===== src/rtl/lfsr_seq_pkg.sv =====
// lfsr_seq_pkg: sequencer states, the six LFSR tap patterns and shared byte constants.
package lfsr_seq_pkg;
   typedef enum logic [3:0] {IDLE, SEED, LOAD, TRAIN, CHECK, RELOAD, RUN, PAD, DONE} state_t;
   localparam int NTAPS_DEF = 6;
   localparam logic [5:0] TAP_PTRN [NTAPS_DEF] = '{6'h21, 6'h2D, 6'h30, 6'h33, 6'h36, 6'h39};
   localparam logic [7:0] PRE_CHAR_DEF = 8'h5F;
   localparam logic [7:0] PAD_CHAR = 8'h20;
endpackage


===== src/rtl/lfsr_decrypt_seq_mask.sv =====
// lfsr_match_mask: per-lane state compare, surviving-candidate mask and lowest-index tap select.
module lfsr_match_mask #(
   parameter int LW    = 6,
   parameter int NTAPS = 6
) (
   input  logic                clk,
   input  logic                init_n,
   input  logic                i_clr,
   input  logic                i_en,
   input  logic                i_latch,
   input  logic [NTAPS*LW-1:0] i_lanes,
   input  logic [LW-1:0]       i_exp,
   output logic [NTAPS-1:0]    o_mask,
   output logic [2:0]          o_tap_sel
);
   logic [NTAPS-1:0] r_mask, w_hit;
   logic [2:0]       w_low;

   always_comb begin
      for (int i = 0; i < NTAPS; i++) w_hit[i] = i_lanes[i*LW +: LW] == i_exp;
   end

   assign o_mask = i_en ? (r_mask & w_hit) : r_mask;

   always_comb begin
      w_low = '0;
      for (int i = NTAPS - 1; i >= 0; i--) if (o_mask[i]) w_low = 3'(i);
   end

   always_ff @(posedge clk) begin
      if (!init_n || i_clr) r_mask <= '1;
      else r_mask <= o_mask;
      if (!init_n) o_tap_sel <= '0;
      else if (i_latch) o_tap_sel <= w_low;
   end
endmodule


===== src/rtl/lfsr_decrypt_seq.sv =====
// lfsr_decrypt_seq: recovers seed and tap pattern from the known preamble, then decrypts to memory.
// Define LFSR_SEQ_STRIP_PREAMBLE_EN to drop leading preamble bytes and space-pad the tail.
module lfsr_decrypt_seq
   import lfsr_seq_pkg::*;
#(
   parameter int          AW       = 8,
   parameter int          LW       = 6,
   parameter int          NTAPS    = 6,
   parameter int          SRC_BASE = 64,
   parameter int          DST_BASE = 0,
   parameter int          MSG_LEN  = 64,
   parameter int          PRE_LEN  = 7,
   parameter logic [7:0]  PRE_CHAR = PRE_CHAR_DEF
) (
   input  logic                clk,
   input  logic                init_n,
   input  logic                start,
   input  logic [7:0]          data_out,
   input  logic [NTAPS*LW-1:0] lfsr_state,
   output logic [AW-1:0]       raddr,
   output logic [AW-1:0]       waddr,
   output logic                wr_en,
   output logic [7:0]          data_in,
   output logic                load_lfsr,
   output logic                lfsr_en,
   output logic [LW-1:0]       seed,
   output logic [2:0]          tap_sel,
   output logic                busy,
   output logic                done,
   output logic                err
);
   localparam int              CW       = $clog2(MSG_LEN + 1);
   localparam logic [AW-1:0]   SRC      = AW'(SRC_BASE);
   localparam logic [AW-1:0]   DST      = AW'(DST_BASE);
   localparam logic [CW-1:0]   PRE_LAST = CW'(PRE_LEN - 1);
   localparam logic [CW-1:0]   MSG_LAST = CW'(MSG_LEN - 1);

   state_t           r_state, w_next;
   logic [CW-1:0]    r_cnt;
   logic [LW-1:0]    r_exp, r_seed, w_exp_in, w_lane;
   logic             r_err, r_done, w_none;
   logic [NTAPS-1:0] w_mask;
   logic [7:0]       w_dec;
   logic [AW-1:0]    w_addr_c;

   assign w_exp_in = data_out[LW-1:0] ^ PRE_CHAR[LW-1:0];
   assign w_lane   = lfsr_state[tap_sel*LW +: LW];
   assign w_dec    = data_out ^ 8'(w_lane);
   assign w_none   = ~|w_mask;
   assign w_addr_c = SRC + AW'(r_cnt);
   assign seed     = r_seed;
   assign err      = r_err;
   assign done     = r_done;
   assign busy     = r_state != IDLE && r_state != DONE;

   lfsr_match_mask #(.LW(LW), .NTAPS(NTAPS)) u_mask (
      .clk       (clk),
      .init_n    (init_n),
      .i_clr     (r_state == LOAD),
      .i_en      (r_state == TRAIN || r_state == CHECK),
      .i_latch   (r_state == CHECK),
      .i_lanes   (lfsr_state),
      .i_exp     (r_exp),
      .o_mask    (w_mask),
      .o_tap_sel (tap_sel)
   );

`ifdef LFSR_SEQ_STRIP_PREAMBLE_EN
   logic          r_strip, w_keep;
   logic [CW-1:0] r_wp;

   assign w_keep = !(r_strip && w_dec == PRE_CHAR);

   always_ff @(posedge clk) begin
      if (!init_n || r_state == RELOAD) begin
         r_strip <= 1'b1;
         r_wp    <= '0;
      end else if (wr_en) begin
         r_strip <= 1'b0;
         r_wp    <= r_wp + CW'(1);
      end
   end
`endif

   always_comb begin
      w_next    = r_state;
      raddr     = SRC;
      waddr     = DST;
      wr_en     = 1'b0;
      load_lfsr = 1'b0;
      lfsr_en   = 1'b0;
      data_in   = w_dec;
      case (r_state)
         IDLE:    w_next = start ? SEED : IDLE;
         SEED:    w_next = LOAD;
         LOAD: begin
            load_lfsr = 1'b1;
            w_next    = TRAIN;
         end
         TRAIN: begin
            raddr   = w_addr_c;
            lfsr_en = 1'b1;
            w_next  = (r_cnt == PRE_LAST) ? CHECK : TRAIN;
         end
         CHECK:   w_next = w_none ? DONE : RELOAD;
         RELOAD: begin
            load_lfsr = 1'b1;
            w_next    = RUN;
         end
`ifdef LFSR_SEQ_STRIP_PREAMBLE_EN
         RUN: begin
            raddr   = w_addr_c;
            lfsr_en = 1'b1;
            wr_en   = w_keep;
            waddr   = DST + AW'(r_wp);
            w_next  = (r_cnt != MSG_LAST) ? RUN :
                      (r_wp + CW'(w_keep) == CW'(MSG_LEN)) ? DONE : PAD;
         end
         PAD: begin
            wr_en   = 1'b1;
            waddr   = DST + AW'(r_wp);
            data_in = PAD_CHAR;
            w_next  = (r_wp == MSG_LAST) ? DONE : PAD;
         end
`else
         RUN: begin
            raddr   = w_addr_c;
            waddr   = DST + AW'(r_cnt);
            wr_en   = 1'b1;
            lfsr_en = 1'b1;
            w_next  = (r_cnt == MSG_LAST) ? DONE : RUN;
         end
`endif
         DONE:    w_next = DONE;
         default: w_next = IDLE;
      endcase
      // reset must suppress any write or LFSR action in the aborting cycle
      if (!init_n) begin
         raddr     = SRC;
         waddr     = DST;
         wr_en     = 1'b0;
         load_lfsr = 1'b0;
         lfsr_en   = 1'b0;
      end
   end

   always_ff @(posedge clk) begin
      if (!init_n) begin
         r_state <= IDLE;
         r_cnt   <= '0;
         r_seed  <= '0;
         r_exp   <= '0;
         r_err   <= 1'b0;
         r_done  <= 1'b0;
      end else begin
         r_state <= w_next;
         r_exp   <= w_exp_in;
         r_cnt   <= (r_state == LOAD) ? CW'(1) :
                    (r_state == RELOAD) ? CW'(0) :
                    (r_state == TRAIN || r_state == RUN) ? r_cnt + CW'(1) : r_cnt;
         if (r_state == SEED) r_seed <= w_exp_in;
         if (r_state == CHECK && w_none) r_err <= 1'b1;
         r_done  <= r_state == DONE;
      end
   end
endmodule


===== config.mk =====
export PLATFORM = asap7
export DESIGN_NAME = lfsr_decrypt_seq
export DESIGN_NICKNAME = d
export VERILOG_FILES = /design/src/rtl/lfsr_seq_pkg.sv /design/src/rtl/lfsr_decrypt_seq_mask.sv /design/src/rtl/lfsr_decrypt_seq.sv
export SDC_FILE = /design/constraint.sdc
export NUM_CORES = 1
export LEC_CHECK = 0
export BUFFER_PORTS_ARGS = -buffer_cell BUFx4_ASAP7_75t_R
export CORE_MARGIN = 0.5
export CORE_UTILIZATION = 50
export CORNER = TC
export CTS_BUF_LIST = BUFx8_ASAP7_75t_R
export CTS_CLUSTER_DIAMETER = 20
export DETAILED_ROUTE_END_ITERATION = 16
export PLACE_DENSITY = 0.76
export SLEW_MARGIN = 20
export SYNTH_ARGS = -nofsm -noshare
export SYNTH_HDL_FRONTEND = slang
export SYNTH_SLANG_ARGS = --single-unit

===== constraint.sdc =====
# times in ps, capacitances in fF
create_clock -name clk -period 280 [get_ports clk]
set_input_delay 14 -clock clk [delete_from_list [all_inputs] [get_ports clk]]
set_output_delay 14 -clock clk [all_outputs]
set_load 10 [all_outputs]

==> reports/results.tsv, run 1 <==
stage	metric	value	unit
status	status	complete, but fails checks	
status	violations	negative setup slack	
timing	clock.fmax	3130	MHz
pwr	seqPwrFrac	34.1	%
placed_design	dp_cells	494	
floorplanning	core_area	76.0	um2
clock_tree	clk_latency	48	ps
routing	routedWlPerCell	1.78	um
routing	wl_m2	337	um
placed_design	hpwl	735	um
critical_path	critical-path-max-stage-delay	64	ps
critical_path	crit_path_end_kind	primary output	
routing	drt-pass1-iter-count	4	
clock_tree	htree_num_levels	2	
timing	hold_viol	0	
timing	period_needed	320	ps
clock_tree	root_buffer	BUFx8	
worst_hold_path	min_from	data_out[0]	
placed_design	postPlaceCellArea	51.5	um2
routing	totalWireLength	933	um
critical_path	cp.arrival	306	ps
layout	layout-drive-gt1-share	58.4	%
timing	worst_clock_skew	3.51	ps
worst_hold_path	holdPathStages	3	
synth	synth_nets	381	
synth	synth_area	39.5	um2
worst_hold_path	hold_class	input pin to register	
routing	antenna_left	0	
synth	ys.flop_type	DFFHQNx1	
timing	slew_headroom	75.4	%
clock_tree	cts_tree	built	
pwr	p_switching	0.000161	W
critical_path	rr_startpoint	r_state[2]	
global_routing	grt_max_degree	22	
floorplanning	initial_core_util	52.0	%
critical_path	rr_worst_depth	7	
critical_path	crit_type	register to primary output	
global_routing	grt_use_total	11.6	%
layout	fin_cells	523	
synth	ys_async_sr_fraction	0	%
layout	stdcell_area	56.3	um2
pwr	p_clk_share	24.4	%
synth	yosysMostFrequentCell	INVx1	
critical_path	crit_fanout	6	
critical_path	worstReg2RegEnd	r_cnt[6]	
pwr	power.density	8720	nW/um2
synth	synthTopCellsByArea	DFFHQNx1 25%, XOR2x2 9.7%, XNOR2x2 7.3%	
synth	yosysWarningCount	1	
routing	vias	3440	
pwr	sw_frac_of_total	32.8	%
routing	wl_m4	91	um
critical_path	critPathLaunchType	register	
layout	num_antenna_cells	0	
critical_path	rrSetupSlack	-7	ps
synth	ys_seq_elements	34	
placed_design	gp_congestion	0.576	
synth	yosys-top-cells-count	35 x INVx1, 34 x DFFHQNx1, 25 x NAND2x1	
timing	slew_viol_final	0	
pwr	power_frac_comb	41.5	%
synth	synth.distinct_cells	32	
floorplanning	rows	32	
pwr	p_leak	61.7	nW
synth	seq_area_frac_synth	25.1	%
run	cap_violations	0	
critical_path	crit_chain	BUFx3, AND2x2, AO21x1, OR2x2, AO32x1, XOR2x2, BUFx6f	
timing	setup_viol	19	
clock_tree	cts-buffers-inserted	5	
synth	synthDominantCellAreaShare	25.1	%
routing	wl_m3	476	um
worst_hold_path	min_to	r_exp[0]	
timing	fin_ws	-40.0	ps
routing	viasPerCell	6.58	
floorplanning	die_h	9.89	um
global_routing	grt_pass1_vias	3289	
critical_path	worstPathRequired	266	ps
synth	syn_inst	334	
global_routing	overflow	0	
routing	drc	0	
layout	nets	505	
pwr	p_int	0.000330	W
critical_path	cpMaxStageDelayCell	DFFHQNx1	
layout	area_delta_synth_final	42.4	%
floorplanning	dieArea	97.9	um2
timing	finalCritPeriodShare	114	%
floorplanning	num_io_pins	86	
timing	tightestPinTransition	78.7	ps
clock_tree	clock-sinks	34	
clock_tree	clkTransAtPathRegs	16	ps
timing	rsz0062_at_grt	yes	
layout	num-fill-cells	387	
global_routing	grt_pass1_wl	1470	um
synth	syn_area_per_cell	0.118	um2
placed_design	io_buffers	80	
floorplanning	die_x	9.89	um
routing	drtIter0Drc	72	
synth	yosys.area.top_type	DFFHQNx1	
clock_tree	clockBufferDepth	2	
layout	fin_util	74.1	%
pwr	ir_drop	4380	uV
==> power groups by stage <==
stage,Clock (W),Combinational (W),Sequential (W)
floorplan,0,0.000135,0.000169
global placement,0,0.000185,0.000172
detailed placement,0,0.000186,0.000172
CTS,0.000119,0.000200,0.000167
global route,0.000125,0.000210,0.000168
finish,0.000120,0.000204,0.000167
==> through the flow <==
stage	total power, W	hold WS [ps]	TNS [ps]	setup slack [ps]
finish	0.000491	3.29	-279	-40.0
global route	0.000502	2.27	-425	-46.3
CTS	0.000486	0.231	-245	-38.1
detailed placement	0.000358	28.2	-28.3	-9.21
global placement	0.000357	28.2	-11.3	-4.70
floorplan	0.000303	9.50	-19.7	-8.23
==> worst max path at each step <==
stage                         from             endpoint  slack [ps]
4_1_cts        u_mask.o_tap_sel[1]           data_in[0]         -38
6_report       u_mask.o_tap_sel[1]           data_in[0]         -40
2_1_floorplan           r_state[0]             r_cnt[6]          -8
3_5_place_dp              r_exp[3]  u_mask.o_tap_sel[1]          -9
3_3_place_gp              r_exp[3]  u_mask.o_tap_sel[2]          -5
5_1_grt        u_mask.o_tap_sel[1]           data_in[0]         -46
==> sequential cells by signal (all words and copies together) (netlist names) <==
signal            count
u_mask.o_tap_sel      3
u_mask.r_mask         6
r_state               4
done                  1
err                   1
r_cnt                 7
seed                  6
r_exp                 6
==> placed cells by master, fill, tap and decap left out, drive strengths merged <==
cell type	count
BUF	147
INV	39
DFFHQN	34
NAND2	25
XOR2	24
AND2	23
NOR2	22
XNOR2	20
AO21	19
OA211	16
AND3	15
OR2	12
OR4	11
OR3	10
AO32	9
OA21	8
AND4	7
AOI21	4
AO221	2
AOI221	2
OR5	2
OAI21	2
AND5	2
OAI22	1
OA22	1
AO22	1
TIELO	1
==> cell families (layout without fill, tap and decap cells) <==
| family | Yosys count | count (layout) | synth area share, % |
|---|---|---|---|
| xor+xnor | 44 | 44 | 17.9 |
| other cells | 1 | 1 | 0.111 |
| buf+inv | 61 | 186 | 9.00 |
| compound gates | 65 | 65 | 18.3 |
| simple gates | 129 | 129 | 29.6 |
| flops | 34 | 34 | 25.1 |
==> final cells by class <==
cell class | instances | area [um2] | area share (%)
Tap cell | 64 | 1.87 | 3.31
Timing Repair Buffer | 142 | 15.0 | 26.6
Tie cell | 1 | 0.0437 | 0.0777
Clock inverter | 3 | 0.204 | 0.362
Inverter | 36 | 1.68 | 2.98
Clock buffer | 5 | 0.875 | 1.55
Sequential cell | 34 | 9.94 | 17.7
Multi-Input combinational cell | 238 | 26.8 | 47.5
==> repair_timing <==
| action | CTS | global route |
|---|---|---|
| setup buffers | 10 | 5 |
| resized for setup | 51 | 13 |
| endpoints found under the hold margin | 5 | 1 |
| setup endpoints to repair | 32 | 33 |
| pin swaps | 16 | 15 |
| hold buffers | 7 | 1 |
==> worst max-delay path: cells and delay by family, from the launching register on <==
kind,cells,cell delay [ps]
and+or+nand+nor,2,45
buffers and inverters,2,54
AOI/OAI and AO/OA,2,56
xor gates and xnor gates,1,37
DFF,1,64
==> layer usage <==
| layer | track usage [%] | part of all wire, % |
|---|---|---|
| M7 | 0 | 0 |
| M4 | 3.61 | 9.8 |
| M3 | 24.6 | 51 |
| M6 | 0 | 0 |
| M5 | 2.20 | 2.9 |
| M2 | 25.7 | 36 |
No activity file was read; power rests on OpenSTA's default activity.
==> run 2: changes to the inputs <==
--- a/config.mk
+++ b/config.mk
@@ -5,6 +5,7 @@
 export SDC_FILE = /design/constraint.sdc
 export NUM_CORES = 1
 export LEC_CHECK = 0
+export ABC_AREA = 1
 export BUFFER_PORTS_ARGS = -buffer_cell BUFx4_ASAP7_75t_R
 export CORE_MARGIN = 0.5
 export CORE_UTILIZATION = 50
==> constraint.sdc (replaced) <==
# times in ps, capacitances in fF
create_clock -name clk -period 280 [get_ports clk]
set_input_delay 28 -clock clk [delete_from_list [all_inputs] [get_ports clk]]
set_output_delay 28 -clock clk [all_outputs]
set_load 10 [all_outputs]
==> reports/results.tsv, run 2 <==
stage	metric	value	unit
global_routing	busiest_layer	M3	
synth	ys_async_sr_fraction	0	%
routing	antenna_left	0	
routing	wl_m3	469	um
layout	mostFrequentLayoutCells	56 x BUFx4, 42 x BUFx3, 41 x INVx1, 41 x OA21x2, 40 x NAND2x1	
synth	synthTopCellsByArea	DFFHQNx1 24%, XOR2x2 14%, OA21x2 10%	
placed_design	io_buffers	80	
floorplanning	rows	33	
global_routing	grt.m2_usage	23.4	%
synth	synthDominantCellAreaShare	24.0	%
global_routing	overflow	0	
worst_hold_path	holdPathStages	2	
layout	area_delta_synth_final	44.7	%
global_routing	grt_util_m4	3.78	%
clock_tree	htree_num_levels	2	
routing	totalWireLength	909	um
timing	setup_viol	27	
layout	largest_reg_flops	7	
timing	period_needed	308	ps
layout	layout-drive-gt1-share	58.1	%
critical_path	cp.arrival	280	ps
layout	layout_commonest_cell	BUFx4	
pwr	power.density	8560	nW/um2
routing	drc	0	
synth	synthAdderAreaFrac	0	%
placed_design	gp_congestion	0.572	
clock_tree	clk_latency	47	ps
critical_path	rr_worst_depth	11	
synth	synth_comb_area_leader	simple AND/OR/NAND/NOR gates	
synth	synth_nets	398	
synth	yosysWarningCount	1	
routing	drt-pass1-iter-count	3	
pwr	p_leak	70.6	nW
floorplanning	num_io_pins	86	
global_routing	grt_pass1_wl	1470	um
routing	vias	3336	
synth	yosys.area.top_type	DFFHQNx1	
worst_hold_path	hold_class	input pin to register	
routing	drtIter0Drc	24	
floorplanning	dieArea	102	um2
global_routing	grt_pass1_vias	3309	
synth	synth-simple-area-share	28.7	%
placed_design	postPlaceCellArea	52.2	um2
routing	routedWlPerCell	1.69	um
critical_path	critPathLaunchType	register	
layout	num-fill-cells	379	
pwr	total_power	0.000511	W
synth	synth_compound_area_share	21.2	%
synth	synth-xor-area-share	17.1	%
synth	seq_area_frac_synth	24.0	%
critical_path	crit_fanout	6	
timing	clock.fmax	3250	MHz
synth	yosys-top-cells-count	47 x INVx1, 41 x OA21x2, 40 x NAND2x1	
routing	wl_m2	334	um
layout	num_antenna_cells	0	
critical_path	crit_type	register to primary output	
critical_path	worstPathRequired	252	ps
synth	ys_seq_elements	34	
global_routing	grt_max_degree	19	
timing	slew_viol_final	0	
synth	synth.distinct_cells	27	
layout	top_register	r_cnt	
synth	syn_inst	351	
clock_tree	root_buffer	BUFx8	
layout	stdcell_area	59.7	um2
status	status	complete, but fails checks	
timing	finalCritPeriodShare	110	%
pwr	ir_drop	2840	uV
clock_tree	clock-sinks	34	
global_routing	grt_use_total	11.4	%
floorplanning	core_area	80.4	um2
synth	ys.flop_type	DFFHQNx1	
timing	tightestPinTransition	108	ps
critical_path	crit_path_end_kind	primary output	
synth	yosysMostFrequentCell	INVx1	
timing	worst_clock_skew	1.81	ps
clock_tree	clockBufferDepth	2	
routing	wl_m4	83	um
layout	nets	519	
floorplanning	initial_core_util	51.4	%
clock_tree	clkTransAtPathRegs	14	ps
placed_design	hpwl	706	um
timing	fin_ws	-27.8	ps
floorplanning	die_x	10.1	um
clock_tree	cts-buffers-inserted	5	
synth	syn_area_per_cell	0.118	um2
timing	hold_viol	0	
run	cap_violations	0	
synth	synth_area	41.3	um2
floorplanning	die_h	10.1	um
routing	viasPerCell	6.19	
status	violations	negative setup slack	
timing	tns	-547	ps
timing	slew_headroom	66.3	%
global_routing	grt_util_m3	25.3	%
clock_tree	cts_tree	built	
timing	rsz0062_at_grt	yes	
[run 2: area by class of cell]
class / instances / area [um2] / share of cell area [%]
Sequential cell: 34 / 9.91 / 16.6
Multi-Input combinational cell: 247 / 28.8 / 48.2
Tie cell: 1 / 0.0437 / 0.0733
Clock buffer: 8 / 1.40 / 2.34
Inverter: 50 / 2.38 / 3.98
Timing Repair Buffer: 133 / 15.3 / 25.6
Tap cell: 66 / 1.92 / 3.22
[run 2: critical path: stages, from the launching register on]
cell and delay, ps:
DFFHQNx1 63, INVx2 15, NAND2x1 13, OR3x1 38, NAND2x2 27, BUFx6f 26
AND3x4 27, BUFx12f 20
[run 2: cells by family (layout without fill, tap and decap cells)]
family	Yosys count	count (layout)
and+or+nand+nor	122	122
AOI/OAI and AO/OA	81	81
buffers and inverters	69	191
xor gates and xnor gates	44	44
DFF	34	34
other	1	1
[run 2: layer usage]
metal  vias to the layer above  part of all wire, %
M7                           -                    0
M6                           0                    0
M5                           2                  2.4
M4                          37                  9.1
M3                         161                   52
M2                        1785                   37
M1                        1351                    -
[run 2: stage by stage]
| stage | utilization [%] | hold slack (ps) | std cells | setup slack, ps |
|---|---|---|---|---|
| 2_1_floorplan | - | 25.4 | 351 | -11.7 |
| 3_3_place_gp | 65.0 | 49.6 | 501 | 2.15 |
| 3_5_place_dp | 65.0 | 49.5 | 501 | -4.74 |
| 4_1_cts | 72.7 | 12.6 | 532 | -27.4 |
| 5_1_grt | 74.3 | 11.5 | 539 | -37.5 |
| 6_report | 74.3 | 12.6 | 539 | -27.8 |
[run 2: path summary, 6_finish.rpt]
check	startpoint	endpoint	slack, ps
worst min register to register	err	err	53
worst min-delay path	data_out[5]	r_exp[5]	13
worst max register to register	r_state[3]	err	-3
worst max-delay path	r_state[2]	raddr[4]	-28
[run 2: report_power, final]
| part | leakage [nW] | switching (W) | internal [W] |
|---|---|---|---|
| Clock | 1.91 | 0.0000500 | 0.0000963 |
| Combinational | 61.2 | 0.000101 | 0.0000936 |
| Sequential | 7.51 | 0.00000955 | 0.000160 |
[run 2: timing repair]
item | 4_1_cts | 5_1_grt
setup buffers | 17 | 7
endpoints found under the setup margin | 26 | 33
gates cloned | 1 | 0
hold endpoints to repair | 5 | 0
pin swaps | 22 | 19
gates resized for setup | 71 | 11
hold buffers | 5 | 0
